===== src/rtl/pc_seq_pkg.sv =====
// Shared encodings for the program-counter sequencer: command codes, FSM states, widths.
package pc_seq_pkg;

  localparam int unsigned PC_W   = 16;
  localparam int unsigned BYTE_W = 8;
  localparam int unsigned CMD_W  = 3;

  typedef enum logic [CMD_W-1:0] {
    CMD_NOP    = 3'd0,
    CMD_INC    = 3'd1,
    CMD_BRANCH = 3'd2,
    CMD_JMPABS = 3'd3,
    CMD_LOAD   = 3'd4
  } cmd_e;

  typedef enum logic [1:0] {
    ST_IDLE   = 2'd0,
    ST_BR_FIX = 2'd1,
    ST_JMP_LO = 2'd2,
    ST_JMP_HI = 2'd3
  } state_e;

  // Adjust the page byte by one in the latched branch direction.
  function automatic logic [BYTE_W-1:0] page_step(input logic [BYTE_W-1:0] pch, input logic up);
    return up ? BYTE_W'(pch + BYTE_W'(1)) : BYTE_W'(pch - BYTE_W'(1));
  endfunction

endpackage


===== src/rtl/pc_sequencer_adder.sv =====
// 8-bit low-byte adder for relative branches; flags when the signed displacement leaves the page.
module pc_byte_adder
  import pc_seq_pkg::*;
(
  input  logic [BYTE_W-1:0] a_i,
  input  logic [BYTE_W-1:0] b_i,
  output logic [BYTE_W-1:0] sum_o,
  output logic              carry_o,
  output logic              page_cross_o
);

  logic [BYTE_W:0] full_sum;

  assign full_sum     = {1'b0, a_i} + {1'b0, b_i};
  assign sum_o        = full_sum[BYTE_W-1:0];
  assign carry_o      = full_sum[BYTE_W];
  // Forward offset crosses on carry, backward offset crosses on missing carry.
  assign page_cross_o = b_i[BYTE_W-1] ^ full_sum[BYTE_W];

endmodule


===== src/rtl/pc_sequencer.sv =====
// Program-counter sequencer: increment, load, two-byte absolute jump and relative branch,
// with an extra page-fix cycle when a branch leaves the current page. All advances gated by RDY.
module pc_sequencer
  import pc_seq_pkg::*;
#(
  parameter logic [15:0] RESET_PC = 16'h0000
) (
  input  logic        PHI0,
  input  logic        RES,
  input  logic        RDY,
  input  logic        CMD_VALID,
  input  logic [2:0]  CMD,
  output logic        CMD_READY,
  input  logic        TAKEN,
  input  logic [7:0]  OFFSET,
  input  logic [7:0]  ADL,
  input  logic [7:0]  ADH,
  input  logic [7:0]  DL,
  output logic [15:0] PC,
  output logic        BUSY,
  output logic        PAGE_FIX,
  output logic        DONE
);

  state_e              state_q;
  logic [PC_W-1:0]     pc_q;
  logic [BYTE_W-1:0]   temp_q;
  logic                dir_up_q;
  logic                done_q;

  logic [BYTE_W-1:0]   br_sum;
  logic                br_carry;
  logic                br_cross;

  pc_byte_adder u_br_add (
    .a_i          (pc_q[BYTE_W-1:0]),
    .b_i          (OFFSET),
    .sum_o        (br_sum),
    .carry_o      (br_carry),
    .page_cross_o (br_cross)
  );

  // Sequencer state, PC and completion pulse; everything freezes while RDY is low.
  always_ff @(posedge PHI0 or posedge RES) begin
    if (RES) begin
      state_q  <= ST_IDLE;
      pc_q     <= RESET_PC;
      temp_q   <= '0;
      dir_up_q <= 1'b0;
      done_q   <= 1'b0;
    end else if (RDY) begin
      done_q <= 1'b0;
      unique case (state_q)
        ST_IDLE: begin
          if (CMD_VALID) begin
            done_q <= 1'b1;
            case (CMD)
              CMD_INC:  pc_q <= PC_W'(pc_q + PC_W'(1));
              CMD_LOAD: pc_q <= {ADH, ADL};
              CMD_BRANCH: begin
                if (TAKEN) begin
                  pc_q[BYTE_W-1:0] <= br_sum;
                  // A crossing branch's carry tells the page direction.
                  if (br_cross) begin
                    dir_up_q <= br_carry;
                    state_q  <= ST_BR_FIX;
                    done_q   <= 1'b0;
                  end
                end
              end
              CMD_JMPABS: begin
                state_q <= ST_JMP_LO;
                done_q  <= 1'b0;
              end
              default: ;
            endcase
          end
        end
        ST_BR_FIX: begin
          pc_q[PC_W-1:BYTE_W] <= page_step(pc_q[PC_W-1:BYTE_W], dir_up_q);
          state_q             <= ST_IDLE;
          done_q              <= 1'b1;
        end
        ST_JMP_LO: begin
          temp_q  <= DL;
          pc_q    <= PC_W'(pc_q + PC_W'(1));
          state_q <= ST_JMP_HI;
        end
        ST_JMP_HI: begin
          pc_q    <= {DL, temp_q};
          state_q <= ST_IDLE;
          done_q  <= 1'b1;
        end
        default: state_q <= ST_IDLE;
      endcase
    end
  end

  assign CMD_READY = (state_q == ST_IDLE) & RDY & ~RES;
  assign PC        = pc_q;
  assign BUSY      = (state_q != ST_IDLE);
  assign PAGE_FIX  = (state_q == ST_BR_FIX);
  assign DONE      = done_q;

endmodule


===== config.mk =====
export PLATFORM = ihp-sg13g2
export DESIGN_NAME = pc_sequencer
export DESIGN_NICKNAME = d
export VERILOG_FILES = /design/src/rtl/pc_seq_pkg.sv /design/src/rtl/pc_sequencer_adder.sv /design/src/rtl/pc_sequencer.sv
export SDC_FILE = /design/constraint.sdc
export NUM_CORES = 1
export LEC_CHECK = 0
export BUFFER_PORTS_ARGS = -buffer_cell sg13g2_buf_2
export CORE_UTILIZATION = 55
export CTS_CLUSTER_DIAMETER = 200
export DETAILED_ROUTE_END_ITERATION = 10
export HOLD_SLACK_MARGIN = 0.15
export PLACE_DENSITY = 0.8
export SETUP_SLACK_MARGIN = 0.02
export SYNTH_ARGS = -nofsm -noshare
export SYNTH_HDL_FRONTEND = slang
export SYNTH_SLANG_ARGS = --single-unit

===== constraint.sdc =====
create_clock -name PHI0 -period 1.9 [get_ports PHI0]
set_clock_uncertainty 0.1 [all_clocks]
set_input_delay 0.095 -clock PHI0 [delete_from_list [all_inputs] [get_ports PHI0]]
set_output_delay 0.095 -clock PHI0 [all_outputs]
set_load 0.01 [all_outputs]

# == Word level (Yosys, flattened, before mapping) ==
# Index checks and enable logic that the tools add are counted.
# W data, S select, Z words.
# word_totals
reg_bits,28
inputBits,40
wordCells,53
# classes
addsub,4
eq_ne,13
muxes,17
n_bitwise,4
reduce_logical,9
# op_table
operator,n
$pmux W8 S3,2
$pmux W8 S4,1
$add A16 B1 Y16 const B,1
$mux W16,1
$mux W8,2
$pmux W8 S2,1
$reduce_and A5 Y1,2
$add A8 B8 Y9,1
$add A8 B1 Y8 const B,1
$sub A8 B1 Y8 const B,1
$eq A3 B2 Y1 const B,2
$mux W2,3
$ne A3 B1 Y1 const B,2
$ne A3 B3 Y1 const B,2
$pmux W2 S3,1
$reduce_and A6 Y1,1
$eq A2 B2 Y1 const B,2
$ne A4 B1 Y1 const B,1
$pmux W1 S2,2
$pmux W2 S2,1
$eq A3 B1 Y1 const B,1
$eq A3 B3 Y1 const B,1
$mux W1,3
$reduce_and A3 Y1,1
other kinds (10),11

# == Longest topological paths before layout ==
# Gate-level depths: netlist (run 1).
# depth
depth_word,7
ltp_mapped,8

# == Modules after synthesis ==
# A second synthesis (run 1) with hierarchy kept.
# unflattened
hier_cells,354
hier_area_um2,4644.3
# by_module_without_submodules
mod,instances,cells_per_inst,area_each_um2,seq_area_each_um2
pc_sequencer,1,277,3840.5,1371.7
pc_byte_adder,1,77,803.8,0.0

# == Worst setup path after synthesis (run 1) ==
# Ideal clock, no wire load.
# synth_path
path_kind,register to register
from,register pc_q[1] (netlist: PC[1])
to,register pc_q[7] (netlist: PC[7])
setup_time_ns,0.138
arrival_time_ns,1.215
slack_ns,0.447
path_stages_with_launch,8
path_buffers,1
cell_sequence,dfrbpq_1 -> buf_8 -> a22oi_1 -> or4_1 -> a22oi_1 -> a21o_2 -> mux2_2 -> a221oi_1
# synth_between
elab_chain_cells,5
elab_cells_between_ends,6
# synth_rtl
item,line,source
"start, declared",pc_sequencer.sv:26,logic [PC_W-1:0] pc_q;
"start signal, assigned",pc_sequencer.sv:58,CMD_INC: pc_q <= PC_W'(pc_q + PC_W'(1));
"start signal, assigned",pc_sequencer.sv:59,"CMD_LOAD: pc_q <= {ADH, ADL};"
"start signal, assigned by index",pc_sequencer.sv:62,pc_q[BYTE_W-1:0] <= br_sum;
$add A8 B8 Y9,pc_sequencer_adder.sv:14,"assign full_sum = {1'b0, a_i} + {1'b0, b_i};"
$mux W8,pc_sequencer.sv:61,if (TAKEN) begin
$pmux W8 S3,pc_sequencer.sv:57,case (CMD)
$mux W16,pc_sequencer.sv:55,if (CMD_VALID) begin
$pmux W8 S3 (*),pc_sequencer.sv:53,unique case (state_q)
# Every way passes the cells marked *; elsewhere a longest branch is shown, timed or not. The select of a mux whose other input is x is not followed.
# A chain may end at the register's enable or synchronous reset.

# == Worst setup path in the final report (run 1) ==
# layout_path
from,register state_q[1]
to,register pc_q[4] (netlist: PC[4])
# layout_between
elab_chain_cells,3
elab_cells_between_ends,9
# layout_rtl
item,line,source
"start, declared",pc_sequencer.sv:25,state_e state_q;
"start signal, assigned",pc_sequencer.sv:46,state_q <= ST_IDLE;
"start signal, assigned",pc_sequencer.sv:66,state_q <= ST_BR_FIX;
"start signal, assigned",pc_sequencer.sv:72,state_q <= ST_JMP_LO;
$logic_not A2 Y1 or $eq A2 B2 Y1 (tied branches),pc_sequencer.sv:53,
"$ne A4 B1 Y1 (no source line), or another cell as far along",--,
$reduce_and A5 Y1 (no source line),--,
# Several ways; a longest one is shown, not always the timed one.

==> flow_summary.yaml, run 1 <==
routing:
  drc: 0
  drt_first_pass_iters: 4
  vias_per_cell: 6.54
  routed_wirelength_um: 11600
  wl_per_cell_um: 25.2
  drt_iter0_markers: 232
  antenna_left: 0
  num_vias: 3003
clock_network:
  cts_made_buffers: 5
  clk_latency_ns: 0.21
  h-tree-depth: 2
  cts.clk_slew.worst_paths_ns: 0.06
  root_buffer: "buf_4"
  cts_buffer_depth: 2
  clock-sinks: 28
  cts_tree: "built"
worst_hold_path:
  hold_path.class: "input pin to flop"
synth:
  synth_top_area_share_pct: 29.2
  synthesis.area_um2: 4700
  syn-num-nets: 394
  yosys_register_bits: 28
  yosysWarnings: 1
  syn_inst: 354
  synth_area_leaders: "dfrbpq_1, o21ai_1, nor2_1"
  seq_area_frac_synth_pct: 29.2
  syn_avg_cell_area_um2: 13.3
  yosys.area.top_type: "dfrbpq_1"
  ys_types: 37
timing:
  relSlewSlack_pct: 83.9
  setup-tns-final_ns: 0
  finalCritPeriodShare_pct: 91.9
  grt_setup_unrepaired: "yes"
  fin_ws_ns: 0.153
  hold_viol_final: 0
  timing.final.crit_period_ns: 1.75
  worstMarginPinSlew_ns: 0.403
  max_freq_ghz: 0.572
  finalSetupViolCount: 0
  drv_slew: 0
  drv_fanout: 0
floorplanning:
  die_area_um2: 16200
  core-area_um2: 8320
  tapCellCount: 0
  die_w_um: 127
  num_rows: 24
  boundaryPins: 60
  initial_utilization_pct: 56.5
  die_h_um: 127
layout:
  syn_to_final_growth_pct: 22.9
  mostFrequentLayoutCells: "buf_2, o21ai_1, buf_1"
  drive_gt1_share_pct: 16.8
  antenna_cells: 0
  layout_commonest_cell: "buf_2"
  nNetsFinal: 501
  instances_no_fill: 459
  final_cell_area_um2: 5770
worst_setup_path:
  rrSetupSlack_ns: 0.15
  critPathMaxFanout: 8
  crit_type: "flop to flop"
  cp-start-kind: "flop"
  arrival_ns: 1.74
  worstPathRequired_ns: 1.89
  cpMaxStageDelayCell: "dlygate4sd3_1"
  path_cells: "buf_1 > a21oi_1 > nor3_2 > buf_2 > nand3_1 > nor2_1 > nand3b_1 > dlygate4sd3_1"
  slowest_delay_ns: 0.37
  cp-end-kind: "flop"
place:
  dp_hpwl_um: 8960
  dpl_cell_area_um2: 5200
  placed_cells: 420
  port_buffers: 59
  gp_congestion: 0.520
  dp_slack_ns: 0.329
global_routing:
  grt_pass1_wl_um: 18800
  grt_max_degree: 9
  antenna_found_initial: 0
  grt_remaining_overflow: 0
  grtUsageTotal_pct: 10.1
  grt_pass1_vias: 3027
run_status:
  status: "finished, final reports clean"
pwr:
  cellLeakagePower_uw: 0.190
  power_density_nw_per_um2: 526
  peakVddDrop_uv: 10400
run:
  drv_cap: 0
critical path, delay by kind of cell, from the launching register on:
kind | cells | cell delay, ns
and+or+nand+nor | 4 | 0.43
DFF | 1 | 0.28
AOI/OAI and AO/OA | 1 | 0.07
buffers and inverters | 3 | 0.74
power by group:
group	switching [uW]	internal, uW
clock	136	97.8
combinational	824	656
sequential	174	1150
total	1130	1900
stage by stage:
| stage | util (%) | hold slack, ns | total power, uW |
|---|---|---|---|
| after CTS | 68.9 | 0.153 | 2990 |
| after floorplan | - | 0.0785 | 2320 |
| final | 69.4 | 0.167 | 3030 |
| after detailed placement | 62.5 | 0.180 | 2700 |
| after global routing | 69.4 | 0.164 | 3240 |
| after global placement | 62.5 | 0.178 | 2660 |
synth_stat cells:
master / n
a21o_1: 6
nor3_2: 1
buf_2: 2
a221oi_1: 16
nor2_2: 1
or3_1: 1
nand2_1: 26
buf_1: 14
nor3_1: 11
and4_1: 4
o21ai_1: 37
inv_1: 21
nand4_1: 5
xnor2_1: 15
a21oi_1: 16
mux2_1: 11
and3_1: 4
nor2b_1: 9
nand3_1: 21
and4_2: 1
dfrbpq_1: 28
mux2_2: 2
a21o_2: 1
or2_1: 3
nand2b_1: 6
nor2_1: 34
nor4_1: 9
or3_2: 1
inv_2: 1
and2_1: 9
xor2_1: 8
buf_4: 4
nor4_2: 1
nand3b_1: 1
or4_1: 3
buf_8: 3
a22oi_1: 18
cells by family after synthesis:
kind of cell / after synthesis / synth area share [%]
simple gates: 151 / 29.4
mux: 13 / 5.10
xor+xnor: 23 / 7.11
compound gates: 94 / 21.3
buf+inv: 45 / 7.88
flops: 28 / 29.2
state kept, by name, summed over array words and instances, names as in the netlist:
| register | flops |
|---|---|
| PC | 16 |
| temp_q | 8 |
| state_q | 2 |
| DONE | 1 |
| dir_up_q | 1 |
path summary, 6_finish.rpt:
kind                                  from          to  depth (start not counted)
worst max-delay path            state_q[1]       PC[4]                          8
worst min-delay path                CMD[0]       PC[7]                          4
worst max register to register  state_q[1]       PC[4]                          8
worst min register to register   temp_q[6]   temp_q[6]                          2
max in group asynchronous              RES      PC[12]                          4
min in group asynchronous              RES  state_q[1]                          3
routing by layer:
metal,track usage [%],vias up,wire [um]
Metal2,24.6,1372,5690
Metal5,0,-,19
Metal3,16.3,121,5240
Metal1,-,1506,-
Metal4,0.384,4,616
timing repair:
| item | in CTS | in global routing |
|---|---|---|
| endpoints found under the hold margin | 29 | 0 |
| setup buffers | 0 | 7 |
| gates resized for setup | 0 | 3 |
| endpoints found under the setup margin | 0 | 2 |
| hold buffers | 28 | 0 |
final cells by class:
cell class,instances,area [um2]
clock buffers,5,72.6
inverters,22,122
fillers,446,2550
repair buffers,123,1250
multi-input cells,281,2950
flip-flops and latches,28,1380
No activity file was read; power rests on OpenSTA's default activity.
==> inputs of run 2 (changes only) <==
--- a/config.mk
+++ b/config.mk
@@ -5,12 +5,12 @@
 export SDC_FILE = /design/constraint.sdc
 export NUM_CORES = 1
 export LEC_CHECK = 0
-export BUFFER_PORTS_ARGS = -buffer_cell sg13g2_buf_2
 export CORE_UTILIZATION = 55
 export CTS_CLUSTER_DIAMETER = 200
 export DETAILED_ROUTE_END_ITERATION = 10
+export DONT_BUFFER_PORTS = 1
 export HOLD_SLACK_MARGIN = 0.15
-export PLACE_DENSITY = 0.8
+export PLACE_DENSITY = 0.71
 export SETUP_SLACK_MARGIN = 0.02
 export SYNTH_ARGS = -nofsm -noshare
 export SYNTH_HDL_FRONTEND = slang
==> run 2 against run 1 <==
Net effect:
- highest routed layer is now Metal4
- critical endpoint is now PC[12]
- flip-flop and latch count stayed put
- total power is 2.4% lower
- global-route usage is 0.13 points lower
- combinational power is 6% lower
- cell count is 10% lower
- worst hold slack worse by 0.018 ns
- critical path depth stayed put
- utilization is 3.6 points lower
==> flow_summary.yaml, run 2 (synthesized netlist as in run 1, its figures left out) <==
floorplanning:
  die_w_um: 127
  die_h_um: 127
  boundaryPins: 60
  num_rows: 24
  core-area_um2: 8320
  tapCellCount: 0
  initial_utilization_pct: 56.5
  die_area_um2: 16200
worst_hold_path:
  hold_path.class: "input pin to flop"
layout:
  drive_gt1_share_pct: 5.11
  nNetsFinal: 453
  postLayoutCoreUtil_pct: 65.8
  layout_commonest_cell: "dlygate4sd3_1"
  final_cell_area_um2: 5470
  largest_register_ffs: 16
  antenna_cells: 0
  syn_to_final_growth_pct: 16.5
  mostFrequentLayoutCells: "dlygate4sd3_1, o21ai_1, nor2_1"
global_routing:
  grt_max_degree: 9
  antenna_found_initial: 0
  grt_pass1_wl_um: 18300
  grt_remaining_overflow: 0
  grtUsageTotal_pct: 9.95
  grt_pass1_vias: 2788
routing:
  drc: 0
  wl_per_cell_um: 28.1
  vias_per_cell: 7.00
  drt_iter0_markers: 217
  drt_first_pass_iters: 4
  antenna_left: 0
  num_vias: 2879
  routed_wirelength_um: 11600
place:
  dp_hpwl_um: 8780
  port_buffers: 0
  dpl_cell_area_um2: 4690
  gp_congestion: 0.518
worst_setup_path:
  crit_top_cell: "o21ai_1"
  critPathMaxFanout: 6
  worstPathRequired_ns: 1.89
  crit_family: "simple AND/OR/NAND/NOR gates"
  cp-start-kind: "flop"
  worst-path-buf-inv: 2
  path_cells: "buf_2 > nor2_1 > nand2b_2 > o21ai_1 > nor4_2 > nor4_1 > o21ai_1 > dlygate4sd3_1"
  arrival_ns: 1.80
  cp-end-kind: "flop"
  slowest_delay_ns: 0.38
  cpMaxStageDelayCell: "dlygate4sd3_1"
  crit_type: "flop to flop"
pwr:
  peakVddDrop_uv: 3710
  cellLeakagePower_uw: 0.209
  power_density_nw_per_um2: 541
clock_network:
  cts_made_buffers: 5
  h-tree-depth: 2
  cts.clk_slew.worst_paths_ns: 0.06
  cts_tree: "built"
  cts_setup_buffers: 0
  clock-sinks: 28
  cts_buffer_depth: 2
  clk_latency_ns: 0.20
  root_buffer: "buf_4"
timing:
  timing.final.crit_period_ns: 1.81
  grt_setup_unrepaired: "no"
  worstMarginPinSlew_ns: 0.320
  max_freq_ghz: 0.553
  relSlewSlack_pct: 87.3
  drv_slew: 0
  finalCritPeriodShare_pct: 95.2
  hold_viol_final: 0
  drv_fanout: 0
  setup-tns-final_ns: 0
  finalSetupViolCount: 0
run_status:
  status: "finished, final reports clean"
run:
  drv_cap: 0
==> run 2: where the power goes <==
part	internal (uW)	switching [uW]
combinational	611	778
sequential	1150	196
clock	97.7	131
==> run 2: stage by stage <==
step / setup WS (ns) / std cells / total power, uW / hold slack [ns]
detailed placement: 0.344 / 364 / 2570 / 0.0818
finish: 0.0914 / 411 / 2960 / 0.149
global route: 0.0209 / 411 / 3170 / 0.180
CTS: 0.0573 / 411 / 2930 / 0.152
floorplan: 0.447 / 354 / 2320 / 0.0785
global placement: 0.388 / 364 / 2540 / 0.0859
==> run 2: final cells by class <==
cell class / instances / area, um2
clock buffers: 5 / 72.6
fillers: 436 / 2850
inverters: 22 / 122
multi-input cells: 281 / 2970
flip-flops and latches: 28 / 1380
repair buffers: 75 / 929
==> run 2: worst paths after layout <==
check | slack, ns | end | cells past startpoint | from
max | 0.09 | PC[12] | 8 | state_q[1]
min | 0.15 | PC[8] | 5 | ADH[0]
max reg2reg | 0.09 | PC[12] | 8 | state_q[1]
min reg2reg | 0.22 | temp_q[6] | 2 | temp_q[6]
max in group asynchronous | 1.23 | PC[9] | 3 | RES
min in group asynchronous | 0.18 | state_q[1] | 2 | RES
==> run 2: routing by layer <==
| layer | routed length (um) | GRT usage, % | vias up |
|---|---|---|---|
| Metal5 | 0 | 0 | - |
| Metal4 | 616 | 0.236 | 0 |
| Metal3 | 5180 | 15.5 | 117 |
| Metal2 | 5760 | 25.2 | 1350 |
| Metal1 | - | - | 1412 |
==> run 2: worst reg2reg max path: stages (launching register included) <==
cell           delay, ns
dfrbpq_1            0.23
buf_2               0.13
nor2_1              0.14
nand2b_2            0.13
o21ai_1             0.24
nor4_2              0.09
nor4_1              0.18
o21ai_1             0.09
dlygate4sd3_1       0.38
==> run 2: timing repair <==
item / CTS / global route
gates resized for setup: 0 / 7
hold endpoints to repair: 29 / 0
endpoints found under the setup margin: 0 / 3
hold buffers: 42 / 0
==> inputs of run 3 (changes only) <==
==> constraint.sdc (replaced) <==
create_clock -name PHI0 -period 1.9 [get_ports PHI0]
set_clock_uncertainty 0.1 [all_clocks]
set_input_delay 0.095 -clock PHI0 [delete_from_list [all_inputs] [get_ports PHI0]]
set_output_delay 0.095 -clock PHI0 [all_outputs]
set_load 0.02 [all_outputs]
==> run 3 against run 2 <==
Net effect:
- design area barely moved
- maximum frequency rose by 0.32%
- worst setup slack improved by 0.0058 ns
- combinational power is essentially flat
- die area stayed put
- critical path depth is 2 lower
- first-iteration DRC count is 35% lower
- utilization shrank 0.065 points
- total power increased by 2.1%
- critical path type unchanged
- largest cell class unchanged
- largest power group unchanged
- highest routed layer is now Metal5
==> flow_summary.yaml, run 3 (synthesized netlist as in run 1, its figures left out) <==
worst_setup_path:
  arrival_ns: 1.79
  crit_top_cell: "o21ai_1"
  slowest_delay_ns: 0.38
  cp-end-kind: "flop"
  worst-path-buf-inv: 1
  crit_family: "simple AND/OR/NAND/NOR gates"
  cpMaxStageDelayCell: "dlygate4sd3_1"
  worstPathRequired_ns: 1.89
  crit_type: "flop to flop"
  critPathMaxFanout: 8
  path_cells: "nand3_1 > or3_1 > nor4_1 > o21ai_1 > o21ai_1 > dlygate4sd3_1"
  cp-start-kind: "flop"
clock_network:
  cts_tree: "built"
  cts_buffer_depth: 2
  cts_made_buffers: 5
  clk_latency_ns: 0.20
  root_buffer: "buf_4"
  clock-sinks: 28
  h-tree-depth: 2
  cts.clk_slew.worst_paths_ns: 0.06
place:
  dp_hpwl_um: 8760
  placed_cells: 362
  gp_congestion: 0.519
  port_buffers: 0
  dpl_cell_area_um2: 4670
pwr:
  power_density_nw_per_um2: 553
  cellLeakagePower_uw: 0.209
  pwr-share-comb_pct: 46.6
  peakVddDrop_uv: 4460
  internal_power_uw: 1850
  swShare_pct: 38.8
  p_seq_share_pct: 45.9
  p_sw_uw: 1170
  p_clk_share_pct: 7.5
layout:
  layout_commonest_cell: "dlygate4sd3_1"
  syn_to_final_growth_pct: 16.4
  nNetsFinal: 455
  largest_register_ffs: 16
  mostFrequentLayoutCells: "dlygate4sd3_1, o21ai_1, nor2_1, buf_1, dfrbpq_1"
  antenna_cells: 0
  drive_gt1_share_pct: 4.60
  final_cell_area_um2: 5460
  instances_no_fill: 413
routing:
  route.metal4.wl_um: 467
  wl_metal3_um: 5160
  drt_first_pass_iters: 4
  vias_per_cell: 7.01
  drt_iter0_markers: 140
  antenna_left: 0
  num_vias: 2895
  highest_layer: "Metal5"
  drc: 0
  routed_wirelength_um: 11400
  wl_per_cell_um: 27.5
  metal2_length_um: 5690
floorplanning:
  die_area_um2: 16200
  tapCellCount: 0
  die_h_um: 127
  core-area_um2: 8320
  initial_utilization_pct: 56.5
  num_rows: 24
  die_w_um: 127
  boundaryPins: 60
timing:
  drv_slew: 0
  setup-tns-final_ns: 0
  relSlewSlack_pct: 87.3
  finalSetupViolCount: 0
  timing.final.crit_period_ns: 1.80
  finalCritPeriodShare_pct: 94.9
  worstMarginPinSlew_ns: 0.317
  grt_setup_unrepaired: "yes"
  hold_viol_final: 0
  max_freq_ghz: 0.555
  drv_fanout: 0
global_routing:
  grt_pass1_wl_um: 17800
  grt_max_degree: 9
  antenna_found_initial: 0
  grt_remaining_overflow: 0
  grt_pass1_vias: 2850
  grtUsageTotal_pct: 9.69
run:
  drv_cap: 0
worst_hold_path:
  hold_path.class: "input pin to primary output"
run_status:
  status: "finished, final reports clean"
==> run 3: cell count changes in the layout (fill, tap and decap cells not counted), sizes merged <==
cell	change
buf	+4
dlygate4sd3	-2
==> run 3: per-layer routing <==
metal / vias to the layer above / GRT usage (%)
Metal5: - / 0
Metal2: 1383 / 23.7
Metal3: 90 / 15.8
Metal4: 6 / 0.207
Metal1: 1416 / -
==> run 3: final timing paths <==
kind,startpoint,slack [ns],depth (start not counted),endpoint
max,PC[4],0.1,6,PC[12]
min,RES,0.15,1,CMD_READY
max reg2reg,PC[4],0.1,6,PC[12]
min reg2reg,temp_q[6],0.21,2,temp_q[6]
max in group asynchronous,RES,0.76,4,temp_q[3]
min in group asynchronous,RES,0.42,2,dir_up_q
==> run 3: cell type report <==
class                           instances  area (um2)
Fill cell                             433        2850
Timing Repair Buffer                   77         938
Sequential cell                        28        1370
Clock buffer                            5        72.6
Multi-Input combinational cell        281        2960
Inverter                               22         122
==> run 3: power groups by stage <==
stage	clock network (uW)	registers, uW	logic [uW]
6_report	226	1390	1410
3_3_place_gp	0	1390	1210
4_1_cts	232	1380	1360
2_1_floorplan	0	1330	1050
5_1_grt	249	1420	1550
3_5_place_dp	0	1390	1240
==> run 3: through the flow <==
| step | hold WS, ns | setup slack (ns) | util, % | power (uW) |
|---|---|---|---|---|
| 6_report | 0.154 | 0.0972 | 65.7 | 3020 |
| 5_1_grt | 0.159 | -0.00516 | 65.7 | 3220 |
| 4_1_cts | 0.152 | 0.0618 | 64.9 | 2970 |
| 3_5_place_dp | 0.101 | 0.245 | 56.2 | 2630 |
| 3_3_place_gp | 0.0853 | 0.296 | 56.2 | 2610 |
| 2_1_floorplan | 0.0785 | 0.401 | - | 2380 |
==> run 3: what timing repair did <==
| item | CTS | global route |
|---|---|---|
| setup buffers | 0 | 6 |
| endpoints found under the hold margin | 31 | 0 |
| resized for setup | 0 | 4 |
| hold buffers | 40 | 0 |
| endpoints found under the setup margin | 0 | 3 |
